`src/rtl/nibble_serial_adder.sv`:
```
// Purpose : W-bit add/subtract computed one nibble per clock through a single 4-bit ripple-carry adder.
// Latency : start accepted at edge T -> busy for cycles T+1..T+NIBBLES, done pulse and result in T+NIBBLES+1.
// Backpr. : none; start is ignored while busy, so the caller retries in IDLE or the DONE cycle.
// Ports   : clk, rst_n (sync, active-low) | start, sub, a, b, c_in (captured on accept)
//           busy, done (1-cycle pulse) | s, c_out, overflow (hold until the next completion)
module nibble_serial_adder #(
    parameter  int NIBBLES = 4,
    localparam int W       = 4 * NIBBLES
) (
    input  logic         clk,
    input  logic         rst_n,
    input  logic         start,
    input  logic         sub,
    input  logic [W-1:0] a,
    input  logic [W-1:0] b,
    input  logic         c_in,
    output logic         busy,
    output logic         done,
    output logic [W-1:0] s,
    output logic         c_out,
    output logic         overflow
);

    localparam int IDXW = (NIBBLES > 1) ? $clog2(NIBBLES) : 1;
    localparam logic [IDXW-1:0] LAST_IDX = IDXW'(NIBBLES - 1);

    typedef enum logic [1:0] {
        ST_IDLE = 2'd0,
        ST_RUN  = 2'd1,
        ST_DONE = 2'd2
    } state_e;

    state_e          state_q, state_d;
    logic [W-1:0]    opa_q, opa_d;
    logic [W-1:0]    opb_q, opb_d;
    logic [W-1:0]    work_q, work_d;
    logic [W-1:0]    s_q, s_d;
    logic            carry_q, carry_d;
    logic            c_out_q, c_out_d;
    logic            ovf_q, ovf_d;
    logic [IDXW-1:0] idx_q, idx_d;

    logic [3:0]      rca_a, rca_b, rca_s;
    logic            rca_co;

    _4bit_rca u_rca (
        .a     (rca_a),
        .b     (rca_b),
        .c_in  (carry_q),
        .s     (rca_s),
        .c_out (rca_co)
    );

    always_ff @(posedge clk) begin
        if (!rst_n) begin
            state_q <= ST_IDLE;
            opa_q   <= '0;
            opb_q   <= '0;
            work_q  <= '0;
            s_q     <= '0;
            carry_q <= 1'b0;
            c_out_q <= 1'b0;
            ovf_q   <= 1'b0;
            idx_q   <= '0;
        end else begin
            state_q <= state_d;
            opa_q   <= opa_d;
            opb_q   <= opb_d;
            work_q  <= work_d;
            s_q     <= s_d;
            carry_q <= carry_d;
            c_out_q <= c_out_d;
            ovf_q   <= ovf_d;
            idx_q   <= idx_d;
        end
    end

    always_comb begin
        state_d = state_q;
        opa_d   = opa_q;
        opb_d   = opb_q;
        work_d  = work_q;
        s_d     = s_q;
        carry_d = carry_q;
        c_out_d = c_out_q;
        ovf_d   = ovf_q;
        idx_d   = idx_q;
        rca_a   = '0;
        rca_b   = '0;
        busy    = 1'b0;
        done    = 1'b0;

        // Nibble mux built from constant slices so every select is static.
        for (int n = 0; n < NIBBLES; n++) begin
            if (idx_q == IDXW'(n)) begin
                rca_a = opa_q[4*n +: 4];
                rca_b = opb_q[4*n +: 4];
            end
        end

        case (state_q)
            ST_IDLE, ST_DONE: begin
                done = (state_q == ST_DONE);
                if (start) begin
                    // Subtract as a + ~b + ~borrow, so the adder only ever adds.
                    opa_d   = a;
                    opb_d   = sub ? ~b : b;
                    carry_d = sub ? ~c_in : c_in;
                    idx_d   = '0;
                    state_d = ST_RUN;
                end else begin
                    state_d = ST_IDLE;
                end
            end
            ST_RUN: begin
                busy = 1'b1;
                for (int n = 0; n < NIBBLES; n++) begin
                    if (idx_q == IDXW'(n)) begin
                        work_d[4*n +: 4] = rca_s;
                    end
                end
                carry_d = rca_co;
                idx_d   = idx_q + IDXW'(1);
                if (idx_q == LAST_IDX) begin
                    state_d = ST_DONE;
                    idx_d   = '0;
                    // Publish the whole word at once, last nibble included.
                    s_d     = work_d;
                    c_out_d = rca_co;
                    ovf_d   = (opa_q[W-1] == opb_q[W-1]) && (rca_s[3] != opa_q[W-1]);
                end
            end
            default: begin
                state_d = ST_IDLE;
            end
        endcase
    end

    assign s        = s_q;
    assign c_out    = c_out_q;
    assign overflow = ovf_q;

endmodule

// Purpose : 4-bit ripple-carry adder, one full-adder cell per bit.
// Latency : purely combinational.
// Backpr. : none.
module _4bit_rca (
    input  logic [3:0] a,
    input  logic [3:0] b,
    input  logic       c_in,
    output logic [3:0] s,
    output logic       c_out
);

    logic [4:0] c;

    assign c[0] = c_in;

    for (genvar i = 0; i < 4; i++) begin : g_fa
        assign s[i]   = a[i] ^ b[i] ^ c[i];
        assign c[i+1] = (a[i] & b[i]) | (c[i] & (a[i] ^ b[i]));
    end

    assign c_out = c[4];

endmodule

```
`config.mk`:
```
export PLATFORM = asap7
export DESIGN_NAME = nibble_serial_adder
export DESIGN_NICKNAME = d
export VERILOG_FILES = /design/src/rtl/nibble_serial_adder.sv
export SDC_FILE = /design/constraint.sdc
export NUM_CORES = 1
export LEC_CHECK = 0
export BUFFER_PORTS_ARGS = -buffer_cell BUFx4_ASAP7_75t_R
export CAP_MARGIN = 20
export CORE_MARGIN = 1
export CORE_UTILIZATION = 55
export CORNER = BC
export DETAILED_ROUTE_END_ITERATION = 8
export PLACE_DENSITY = 0.81
export SLEW_MARGIN = 5
export SYNTH_ARGS = -nofsm -noshare
export SYNTH_HDL_FRONTEND = slang
export SYNTH_SLANG_ARGS = --single-unit
```
`constraint.sdc`:
```
# times in ps, capacitances in fF
create_clock -name clk -period 545 [get_ports clk]
set_input_delay 109 -clock clk [delete_from_list [all_inputs] [get_ports clk]]
set_output_delay 109 -clock clk [all_outputs]
set_load 2 [all_outputs]
```
# Word level (Yosys, flattened, before mapping)
# Index checks and enable logic that the tools add are counted.
# Widths: inputs -> output; s select.
[totals]
reg_bits = 71
inputBits = 37
out_inout_bits = 20
[op_classes]
n_addsub = 1
eq_ne = 9
mux = 24
bitwise_logic = 22
reduce_logical = 8
[ops]
columns = ["operator", "n"]
rows = [
  ["$mux 4", 12],
  ["$mux 16", 1],
  ["$not 16->16", 1],
  ["$and 1x1->1", 8],
  ["$pmux 2 s2", 2],
  ["$xor 1x1->1", 8],
  ["$eq 2x2->1 const B", 3],
  ["$mux 2", 3],
  ["$reduce_and 2->1", 3],
  ["$mux 1", 5],
  ["$eq 2x1->1 const B", 2],
  ["$logic_not 2->1", 2],
  ["$ne 2x2->1 const B", 2],
  ["$or 1x1->1", 4],
  ["$add 2x1->2 const B", 1],
  ["$pmux 1 s2", 1],
  ["$reduce_bool 2->1", 1],
  ["$reduce_or 2->1", 1],
  ["$eq 1x1->1", 1],
  ["$logic_and 1x1->1", 1],
  ["$ne 1x1->1", 1],
  ["$not 1->1", 1],
]

# Depth between registers and ports, before layout
# Gate-level depths: netlist of run 1.
[logic_depth]
ltp_word = 15
ltp_mapped = 16

# Hierarchy
# From an unflattened synthesis of run 1, not the netlist that was laid out.
[unflattened]
cells_unflattened = 371
hier_area_um2 = 49.441
[by_module_without_submodules]
columns = ["module", "instances", "cells_per_inst", "area_per_inst_um2", "seq_area_each_um2"]
rows = [
  ["nibble_serial_adder", 1, 359, 48.041, 19.537],
  ["_4bit_rca", 1, 12, 1.400, 0.000],
]

# Worst setup path before layout of run 1
# No wires, ideal clock.
[synth_timing]
path_kind = "register to register"
startpoint = "register idx_q[1]"
endpoint = "register ovf_q (netlist: overflow)"
setup_time_ps = 10.1
t_arrival_ps = 340.7
t_required_ps = 534.9
slack_ps = 194.2
stages_incl_launch_ff = 17
n_path_buf = 2
cell_sequence = "DFFHQNx1 BUFx6f BUFx2 NAND2x1 OA211x2 AO21x1 FAx1 INVx1 FAx1 INVx1 FAx1 INVx1 FAx1 INVx1 AND3x1 OR3x1 OA211x2"
[synth_between]
elab_chain_cells = 15
elab_cells_between_ends = 29
classes_between = "4 x eq/ne; 8 x mux; 14 x bitwise; 3 x reduce/logical"
[synth_lines]
columns = ["item", "line", "rtl"]
rows = [
  ["start, declared", "41", "logic [IDXW-1:0] idx_q, idx_d;"],
  ["start signal, assigned", "74", "idx_q <= idx_d;"],
  ["$logic_not 2->1", "95", "if (idx_q == IDXW'(n)) begin"],
  ["$mux 4 (4 in a row)", "95", ""],
  ["$xor 1x1->1", "162", "assign c[i+1] = (a[i] & b[i]) | (c[i] & (a[i] ^ b[i]));"],
  ["$and 1x1->1", "162", ""],
  ["$or 1x1->1", "162", ""],
  ["$and 1x1->1", "162", ""],
  ["$or 1x1->1", "162", ""],
  ["$and 1x1->1", "162", ""],
  ["$or 1x1->1", "162", ""],
  ["$xor 1x1->1", "161", "assign s[i] = a[i] ^ b[i] ^ c[i];"],
  ["$ne 1x1->1", "130", "ovf_d = (opa_q[W-1] == opb_q[W-1]) && (rca_s[3] != opa_q[W-1]);"],
  ["$logic_and 1x1->1", "130", ""],
  ["end signal, assigned", "73", "ovf_q <= ovf_d;"],
  ["end, declared", "40", "logic ovf_q, ovf_d;"],
]
# Parallel ways exist; a longest one is shown, timed or not.
# A chain may end at the register's enable or synchronous reset.

# Final worst setup path of run 1
# Same ends and word-level chain as after synthesis.

==> impl_metrics.yaml, run 1 <==
global_routing:
  grt_max_degree: 67
  grt_pass1_vias: 2909
  grt_usage_pct: 7.87
  grt_overflow: 0
  grt_first_pass_wirelength_um: 1270
finish:
  nets: 423
  antenna_cells: 0
  layout_common_cells: "OA211x2 (67), DFFHQNx1 (67), NAND2x1 (65)"
  area_delta_synth_final_pct: 16.3
  final_cell_count_no_fill: 453
  drive_gt1_share_pct: 45.2
synthesis:
  yosysSeqAreaShare_pct: 42.0
  synth_top_cells_by_area: "DFFHQNx1 (42%), OA211x2 (17%), NAND2x1 (12%)"
  ys_ff_latch: 67
  synth.distinct_cells: 25
  async_flop_share_pct: 0
  synth_cells: 342
  synthFlopType: "DFFHQNx1"
  netlist_area_um2: 46.5
  syn_nets: 383
  yosysTopAreaCellShare_pct: 42.0
  post-synth-top-area-cell: "DFFHQNx1"
  ys_warn_count: 1
  synth_area_per_cell_um2: 0.136
critical_path:
  rr_worst_depth: 14
  critPathArrivalTime_ps: 440
  worstSetupStartpointType: "flop"
  crit_required_ps: 584
  crit_fanout: 29
  critical_path_class: "flop to flop"
  end_kind: "flop"
  reg2reg_slack_ps: 144
route:
  routed-wl-m4_um: 59
  wl_m2_um: 286
  firstDrtPassIters: 4
  drcViolationCount: 0
  vias: 2949
  detail_route.vias_per_cell: 6.51
  wl_um: 750
  wl_per_cell_um: 1.66
  ant_nets: 0
  drt_iter0_drc: 132
  route.m3.wl_um: 373
timing:
  finalSetupViolations: 0
  hold_viol_final: 0
  fin_crit_sh_pct: 73.6
  rsz0062_at_grt: "false"
  max_slew_margin_pct: 27.9
  finalClockSkew_ps: 3.65
  fin_crit_ps: 401
  fin_tns_setup_ps: 0
  fmax_mhz: 2490
  report.final.slew_viol_count: 0
  tightest_slew_ps: 231
power:
  power_frac_seq_pct: 44.9
  switching_share_pct: 25.0
  p_per_area_nw_per_um2: 8650
  p_leak_nw: 36.3
  p_int_w: 0.000351
  p_clk_share_pct: 39.0
  peakVddDrop_v: 0.00270
  switchingPower_w: 0.000117
  combinationalPowerShare_pct: 16.2
cts:
  cts_buffers: 9
  cts_num_sinks: 67
  path_clk_slew_ps: 27
  clockBufferDepth: 2
  post_cts_resized: 0
  hold_buffers: 0
  cts_root_buffer: "BUFx2"
  cts_tree: "done"
  cts-htree-levels: 3
  postCtsSetupBuffers: 0
  clk_latency_ps: 47
floorplanning:
  initial_utilization_pct: 57.2
  num_rows: 33
  die_area_um2: 125
  coreArea_um2: 81.3
  pin_count: 57
  die_w_um: 11.2
  die_y_um: 11.2
placement:
  io_buffers: 56
  dp_cells: 437
  hpwlAfterDp_um: 540
  gp_congestion: 0.531
min_path:
  min_path_cells: 1
  hold_path.class: "flop to flop"
run_status:
  status: "finished clean"
flow_run:
  maxCapViolations: 0
[worst max-delay path: stages (launching register included)]
cell,delay [ps]
DFFHQNx1,110
OR2x2,37
OAI21x1,8
AO21x1,20
FAx1,18
INVx1,12
FAx1,16
INVx1,14
FAx1,18
INVx1,14
FAx1,48
INVx1,22
AND3x1,20
OR3x1,11
OA211x2,19
[path summary, 6_finish.rpt]
kind         startpoint  endpoint
max            idx_q[1]  overflow
max reg2reg    idx_q[1]  overflow
min reg2reg       s[13]     s[13]
min               s[13]     s[13]
[sequential cells by signal, summed over array words and instances (netlist names)]
signal,count
opa_q,16
state_q,2
opb_q,16
c_out,1
carry_q,1
s,16
work_q,12
overflow,1
idx_q,2
[power groups by stage]
stage / clock, W / combinational (W) / sequential (W)
6_report: 0.000182 / 0.0000757 / 0.000210
5_1_grt: 0.000189 / 0.0000794 / 0.000211
4_1_cts: 0.000183 / 0.0000756 / 0.000210
3_5_place_dp: 0 / 0.0000752 / 0.000217
3_3_place_gp: 0 / 0.0000745 / 0.000217
2_1_floorplan: 0 / 0.0000636 / 0.000214
[cell usage after synthesis, types with 2 or more instances]
cell type,count
AND2x2,3
AND3x1,3
AO21x1,12
AOI21x1,5
BUFx2,18
BUFx4f,5
BUFx6f,4
DFFHQNx1,67
FAx1,4
INVx1,38
NAND2x1,65
NOR2x1,2
NOR2x2,2
OA211x2,67
OA21x2,2
OAI21x1,9
OR2x2,8
OR3x1,2
OR4x1,4
XOR2x2,17
[cell families after synthesis]
logic type / count (synthesis) / synth area share (%)
xor gates and xnor gates: 17 / 5.87
and+or+nand+nor: 91 / 17.9
buffers and inverters: 67 / 9.19
AOI/OAI and AO/OA: 96 / 23.3
adders and majority gates: 4 / 1.76
DFF: 67 / 42.0
[per-layer routing]
metal	up-vias	GRT usage, %	share of wire (%)
M1	1213	-	-
M2	1561	16.6	38
M3	138	15.4	50
M4	37	3.05	7.9
M5	0	3.57	4.1
M6	0	0	0
M7	-	0	0
[final cells by class]
| cell class | instances | area, µm² |
|---|---|---|
| fillers | 420 | 27.3 |
| inverters | 40 | 1.79 |
| multi-input cells | 208 | 22.7 |
| clock buffers | 14 | 2.23 |
| flip-flops and latches | 67 | 19.5 |
| clock inverters | 2 | 0.175 |
| repair buffers | 56 | 5.72 |
| well taps | 66 | 1.92 |
[metrics by stage]
| step | hold slack (ps) | total power, W | setup slack (ps) | cell area (µm²) | util [%] |
|---|---|---|---|---|---|
| 4_1_cts | 37.5 | 0.000468 | 143 | 54.0 | 66.5 |
| 5_1_grt | 39.3 | 0.000479 | 122 | 54.0 | 66.5 |
| 2_1_floorplan | 35.1 | 0.000277 | 194 | 46.5 | - |
| 6_report | 37.1 | 0.000468 | 144 | 54.0 | 66.5 |
| 3_5_place_dp | 36.9 | 0.000292 | 142 | 51.6 | 63.5 |
| 3_3_place_gp | 36.4 | 0.000291 | 154 | 51.6 | 63.5 |
(Power assumes the default switching activity.)
==> run 2, diff against run 1 <==
Settings changed: CORE_UTILIZATION 55 to 51, PLACE_DENSITY 0.81 to 0.79.
Clock period 545 ps to 366 ps, I/O delays scaled along.
==> run 2 against run 1 <==
Count of clock-buffer cells in the layout did not move; total power rose by 28%; largest power group unchanged; non-clock buffer count rose by 4; hold slack got worse by 0.15 ps; global-route usage fell by 0.67 points; die area rose by 6.4%; critical path depth rose by 1; clock skew fell by 0.39 ps; routed wire length fell by 1.5%.
==> impl_metrics.yaml, run 2 (synthesized netlist as in run 1, its figures left out) <==
critical_path:
  critical_path.max_stage_delay_ps: 48
  critPathArrivalTime_ps: 378
  worstSetupStartpointType: "flop"
  reg2reg_slack_ps: 26
  critical_path_class: "flop to flop"
  rr_worst_depth: 15
  crit_chain: "BUFx3, INVx3, OAI21x1, AO21x1, FAx1, INVx1, FAx1, INVx1, FAx1, INVx1, FAx1, INVx1, AND3x1, OR3x1, OA211x2"
  end_kind: "flop"
  crit_required_ps: 404
  crit_fanout: 16
  critPathSlowestCell: "FAx1"
cts:
  clockBufferDepth: 2
  hold_buffers: 0
  path_clk_slew_ps: 23
  cts-htree-levels: 3
  cts_buffers: 9
  cts_root_buffer: "BUFx2"
  post_cts_resized: 0
  cts_tree: "done"
  postCtsSetupBuffers: 0
  clk_latency_ps: 46
  cts_num_sinks: 67
route:
  drcViolationCount: 0
  route.m3.wl_um: 363
  wl_per_cell_um: 1.61
  drt_iter0_drc: 125
  routed-wl-m4_um: 56
  wl_um: 739
  firstDrtPassIters: 6
  ant_nets: 0
  wl_m2_um: 283
  vias: 2935
  detail_route.vias_per_cell: 6.38
power:
  p_per_area_nw_per_um2: 11200
  p_leak_nw: 35.7
  power_frac_seq_pct: 51.7
  combinationalPowerShare_pct: 19.1
  switching_share_pct: 26.8
  peakVddDrop_v: 0.00255
  p_int_w: 0.000438
  p_clk_share_pct: 29.2
  switchingPower_w: 0.000160
global_routing:
  grt_usage_pct: 7.21
  grt_pass1_vias: 2846
  grt_overflow: 0
  grt_max_degree: 63
  grt_first_pass_wirelength_um: 1250
placement:
  dp_cells: 445
  hpwlAfterDp_um: 539
  io_buffers: 56
  gp_congestion: 0.544
  place_area_um2: 52.1
timing:
  report.final.slew_viol_count: 0
  fin_tns_setup_ps: 0
  fin_crit_sh_pct: 93.0
  finalSetupViolations: 0
  tightest_slew_ps: 156
  finalClockSkew_ps: 3.25
  hold_viol_final: 0
  fin_crit_ps: 340
  fmax_mhz: 2940
  max_slew_margin_pct: 51.3
  rsz0062_at_grt: "false"
floorplanning:
  num_rows: 35
  die_w_um: 11.5
  die_area_um2: 133
  coreArea_um2: 89.8
  initial_utilization_pct: 51.8
  pin_count: 57
  die_y_um: 11.5
finish:
  drive_gt1_share_pct: 45.6
  nets: 427
  antenna_cells: 0
  final_cell_count_no_fill: 460
  utilization_pct: 59.6
  area_delta_synth_final_pct: 15.2
  layout_common_cells: "OA211x2 (67), DFFHQNx1 (67), NAND2x1 (65)"
  design_area_um2: 53.5
flow_run:
  maxCapViolations: 0
min_path:
  hold_path.class: "flop to flop"
  min_path_cells: 1
run_status:
  status: "finished clean"
[run 2: changes by cell type in the layout (fill, tap and decap cells not counted)]
| cell | before | now |
|---|---|---|
| BUFx12 | 3 | 2 |
| BUFx2 | 9 | 12 |
| BUFx24 | 2 | 0 |
| BUFx3 | 0 | 4 |
| INVx5 | 1 | 0 |
[run 2: cell type report]
class	count	area, µm²
well taps	70	2.04
flip-flops and latches	67	19.5
repair buffers	60	6.07
multi-input cells	208	22.7
fillers	488	36.3
clock buffers	14	1.34
clock inverters	1	0.0729
inverters	40	1.79
[run 2: final timing paths]
check | to | start
max | overflow | idx_q[1]
min | s[13] | s[13]
max reg2reg | overflow | idx_q[1]
min reg2reg | s[13] | s[13]
[run 2: worst max-delay path, delay by kind of cell, from the launching register on]
family / cells / cell delay (ps)
AO/OA/AOI/OAI: 3 / 48
flip-flops: 1 / 41
adder cells (fa/ha/maj): 4 / 99
buffers and inverters: 6 / 108
AND/OR/NAND/NOR: 2 / 31
[run 2: layer usage]
metal  GRT usage, %  vias to the layer above  part of all wire (%)
M1                -                     1220                     -
M7                0                        -                     0
M2             15.5                     1545                    38
M5             3.69                        0                   4.7
M3             13.7                      132                    49
M4             2.62                       38                   7.6
M6                0                        0                     0
[run 2: per-stage QoR]
step | hold WS [ps] | worst slack, ps | power (W)
floorplan | 35.1 | 15.2 | 0.000413
global placement | 36.3 | 29.4 | 0.000433
detailed placement | 36.7 | 24.3 | 0.000434
CTS | 37.3 | 27.6 | 0.000600
global route | 38.9 | 10.5 | 0.000616
finish | 37.0 | 25.8 | 0.000598
[run 2: power groups by stage]
| stage | sequential, W | clock [W] | combinational, W |
|---|---|---|---|
| floorplan | 0.000318 | 0 | 0.0000947 |
| global placement | 0.000320 | 0 | 0.000113 |
| detailed placement | 0.000320 | 0 | 0.000114 |
| CTS | 0.000310 | 0.000176 | 0.000114 |
| global route | 0.000311 | 0.000185 | 0.000120 |
| finish | 0.000309 | 0.000174 | 0.000114 |
==> run 3, diff against run 2 <==
Settings changed: CORE_UTILIZATION 51 to 25, PLACE_DENSITY 0.79 to 0.47.
==> run 3 against run 2 <==
Global-route usage fell by 2.7 points; critical endpoint unchanged; critical path depth unchanged; sequential cell count is the same; non-clock buffer count is the same; count of clock-buffer cells in the layout is 3 lower; largest cell class unchanged; critical path type unchanged; cell count up 6.7%; die area grew 83%; clock skew is 0.43 ps lower; hold slack about the same.
==> impl_metrics.yaml, run 3 (synthesized netlist as in run 1, its figures left out) <==
route:
  ant_nets: 0
  wl_um: 866
  drt_iter0_drc: 122
  vias: 2920
  firstDrtPassIters: 4
  drcViolationCount: 0
  detail_route.vias_per_cell: 5.95
  wl_per_cell_um: 1.76
timing:
  finalClockSkew_ps: 2.82
  tightest_slew_ps: 117
  finalSetupViolations: 0
  max_slew_margin_pct: 63.4
  fmax_mhz: 2900
  fin_crit_sh_pct: 94.1
  fin_crit_ps: 344
  hold_viol_final: 0
  report.final.slew_viol_count: 0
  rsz0062_at_grt: "false"
  fin_tns_setup_ps: 0
  whs_ps: 37.0
  worst_slack_ps: 21.5
placement:
  io_buffers: 56
  gp_congestion: 0.543
  pre_cts_ws_ps: 18.1
  hpwlAfterDp_um: 639
critical_path:
  critical_path.max_stage_delay_ps: 45
  crit_chain: "BUFx3, INVx3, OAI21x1, AO21x1, FAx1, INVx1, FAx1, INVx1, FAx1, INVx1, FAx1, INVx1, AND3x1, OR3x1, OA211x2"
  crit_fanout: 19
  end_kind: "flop"
  critPathSlowestCell: "FAx1"
  worstSetupStartpointType: "flop"
  rr_worst_depth: 15
  critical_path_class: "flop to flop"
  critPathArrivalTime_ps: 391
  crit_required_ps: 412
power:
  p_per_area_nw_per_um2: 12300
  peakVddDrop_v: 0.00338
  p_int_w: 0.000498
  power_frac_seq_pct: 45.6
  p_leak_nw: 36.7
  switchingPower_w: 0.000182
  switching_share_pct: 26.8
  combinationalPowerShare_pct: 16.8
  p_clk_share_pct: 37.6
global_routing:
  grt_usage_pct: 4.55
  grt_first_pass_wirelength_um: 1400
  grt_max_degree: 63
  grt_pass1_vias: 2828
  grt_overflow: 0
floorplanning:
  num_rows: 50
  coreArea_um2: 184
  die_y_um: 15.6
  initial_utilization_pct: 25.3
  die_area_um2: 244
  pin_count: 57
  die_w_um: 15.6
finish:
  antenna_cells: 0
  nets: 427
  area_delta_synth_final_pct: 19.0
  utilization_pct: 30.1
  num-fill-cells: 852
  drive_gt1_share_pct: 45.8
  layout_common_cells: "OA211x2 (67), DFFHQNx1 (67), NAND2x1 (65), BUFx4 (65), INVx1 (38)"
  multi_input_area_um2: 22.7
  seqCellArea_um2: 19.5
cts:
  cts-htree-levels: 3
  cts_root_buffer: "BUFx4"
  cts_tree: "done"
  path_clk_slew_ps: 18
  post_cts_resized: 0
  cts_buffers: 9
  cts_num_sinks: 67
  hold_buffers: 0
  clockBufferDepth: 2
  postCtsSetupBuffers: 0
  clk_latency_ps: 48
min_path:
  min_path_cells: 1
  hold_path.class: "flop to flop"
run_status:
  status: "finished clean"
flow_run:
  maxCapViolations: 0
## run 3: critical path: cells and delay by family (launching register included)
family,cells,cell delay [ps]
buffers and inverters,6,108
adders and majority gates,4,97
AOI/OAI and AO/OA,3,55
DFF,1,40
and+or+nand+nor,2,36
## run 3: final cells by class
class	count	share of cell area [%]
clock buffer	11	3.24
timing repair buffer	60	11.1
sequential	67	35.3
clock inverter	5	0.844
inverter	40	3.24
multi-input combinational	208	41.0
tap	100	5.27
## run 3: metrics by stage
step / instances / total power [W] / instance area, µm²
2_1_floorplan: 342 / 0.000413 / 46.5
3_3_place_gp: 475 / 0.000436 / 53.0
3_5_place_dp: 475 / 0.000436 / 53.0
4_1_cts: 491 / 0.000686 / 55.3
5_1_grt: 491 / 0.000700 / 55.3
6_report: 491 / 0.000680 / 55.3
## run 3: worst paths after layout
check | from | end | slack [ps]
worst max-delay path | idx_q[1] | overflow | 22
worst min-delay path | s[14] | s[14] | 37
worst max register to register | idx_q[1] | overflow | 22
worst min register to register | s[14] | s[14] | 37
## run 3: power groups by stage
stage / combinational [W] / sequential (W) / clock, W
detailed placement: 0.000115 / 0.000321 / 0
CTS: 0.000115 / 0.000311 / 0.000260
global placement: 0.000115 / 0.000321 / 0
floorplan: 0.0000947 / 0.000318 / 0
global route: 0.000121 / 0.000311 / 0.000268
finish: 0.000114 / 0.000310 / 0.000255
## run 3: layer usage
| layer | GRT usage (%) | vias up | wire, µm |
|---|---|---|---|
| M1 | - | 1221 | - |
| M2 | 10.7 | 1553 | 387 |
| M3 | 7.93 | 118 | 382 |
| M4 | 2.13 | 28 | 66 |
| M5 | 1.67 | 0 | 30 |
| M6 | 0 | 0 | 0 |
| M7 | 0 | - | 0 |
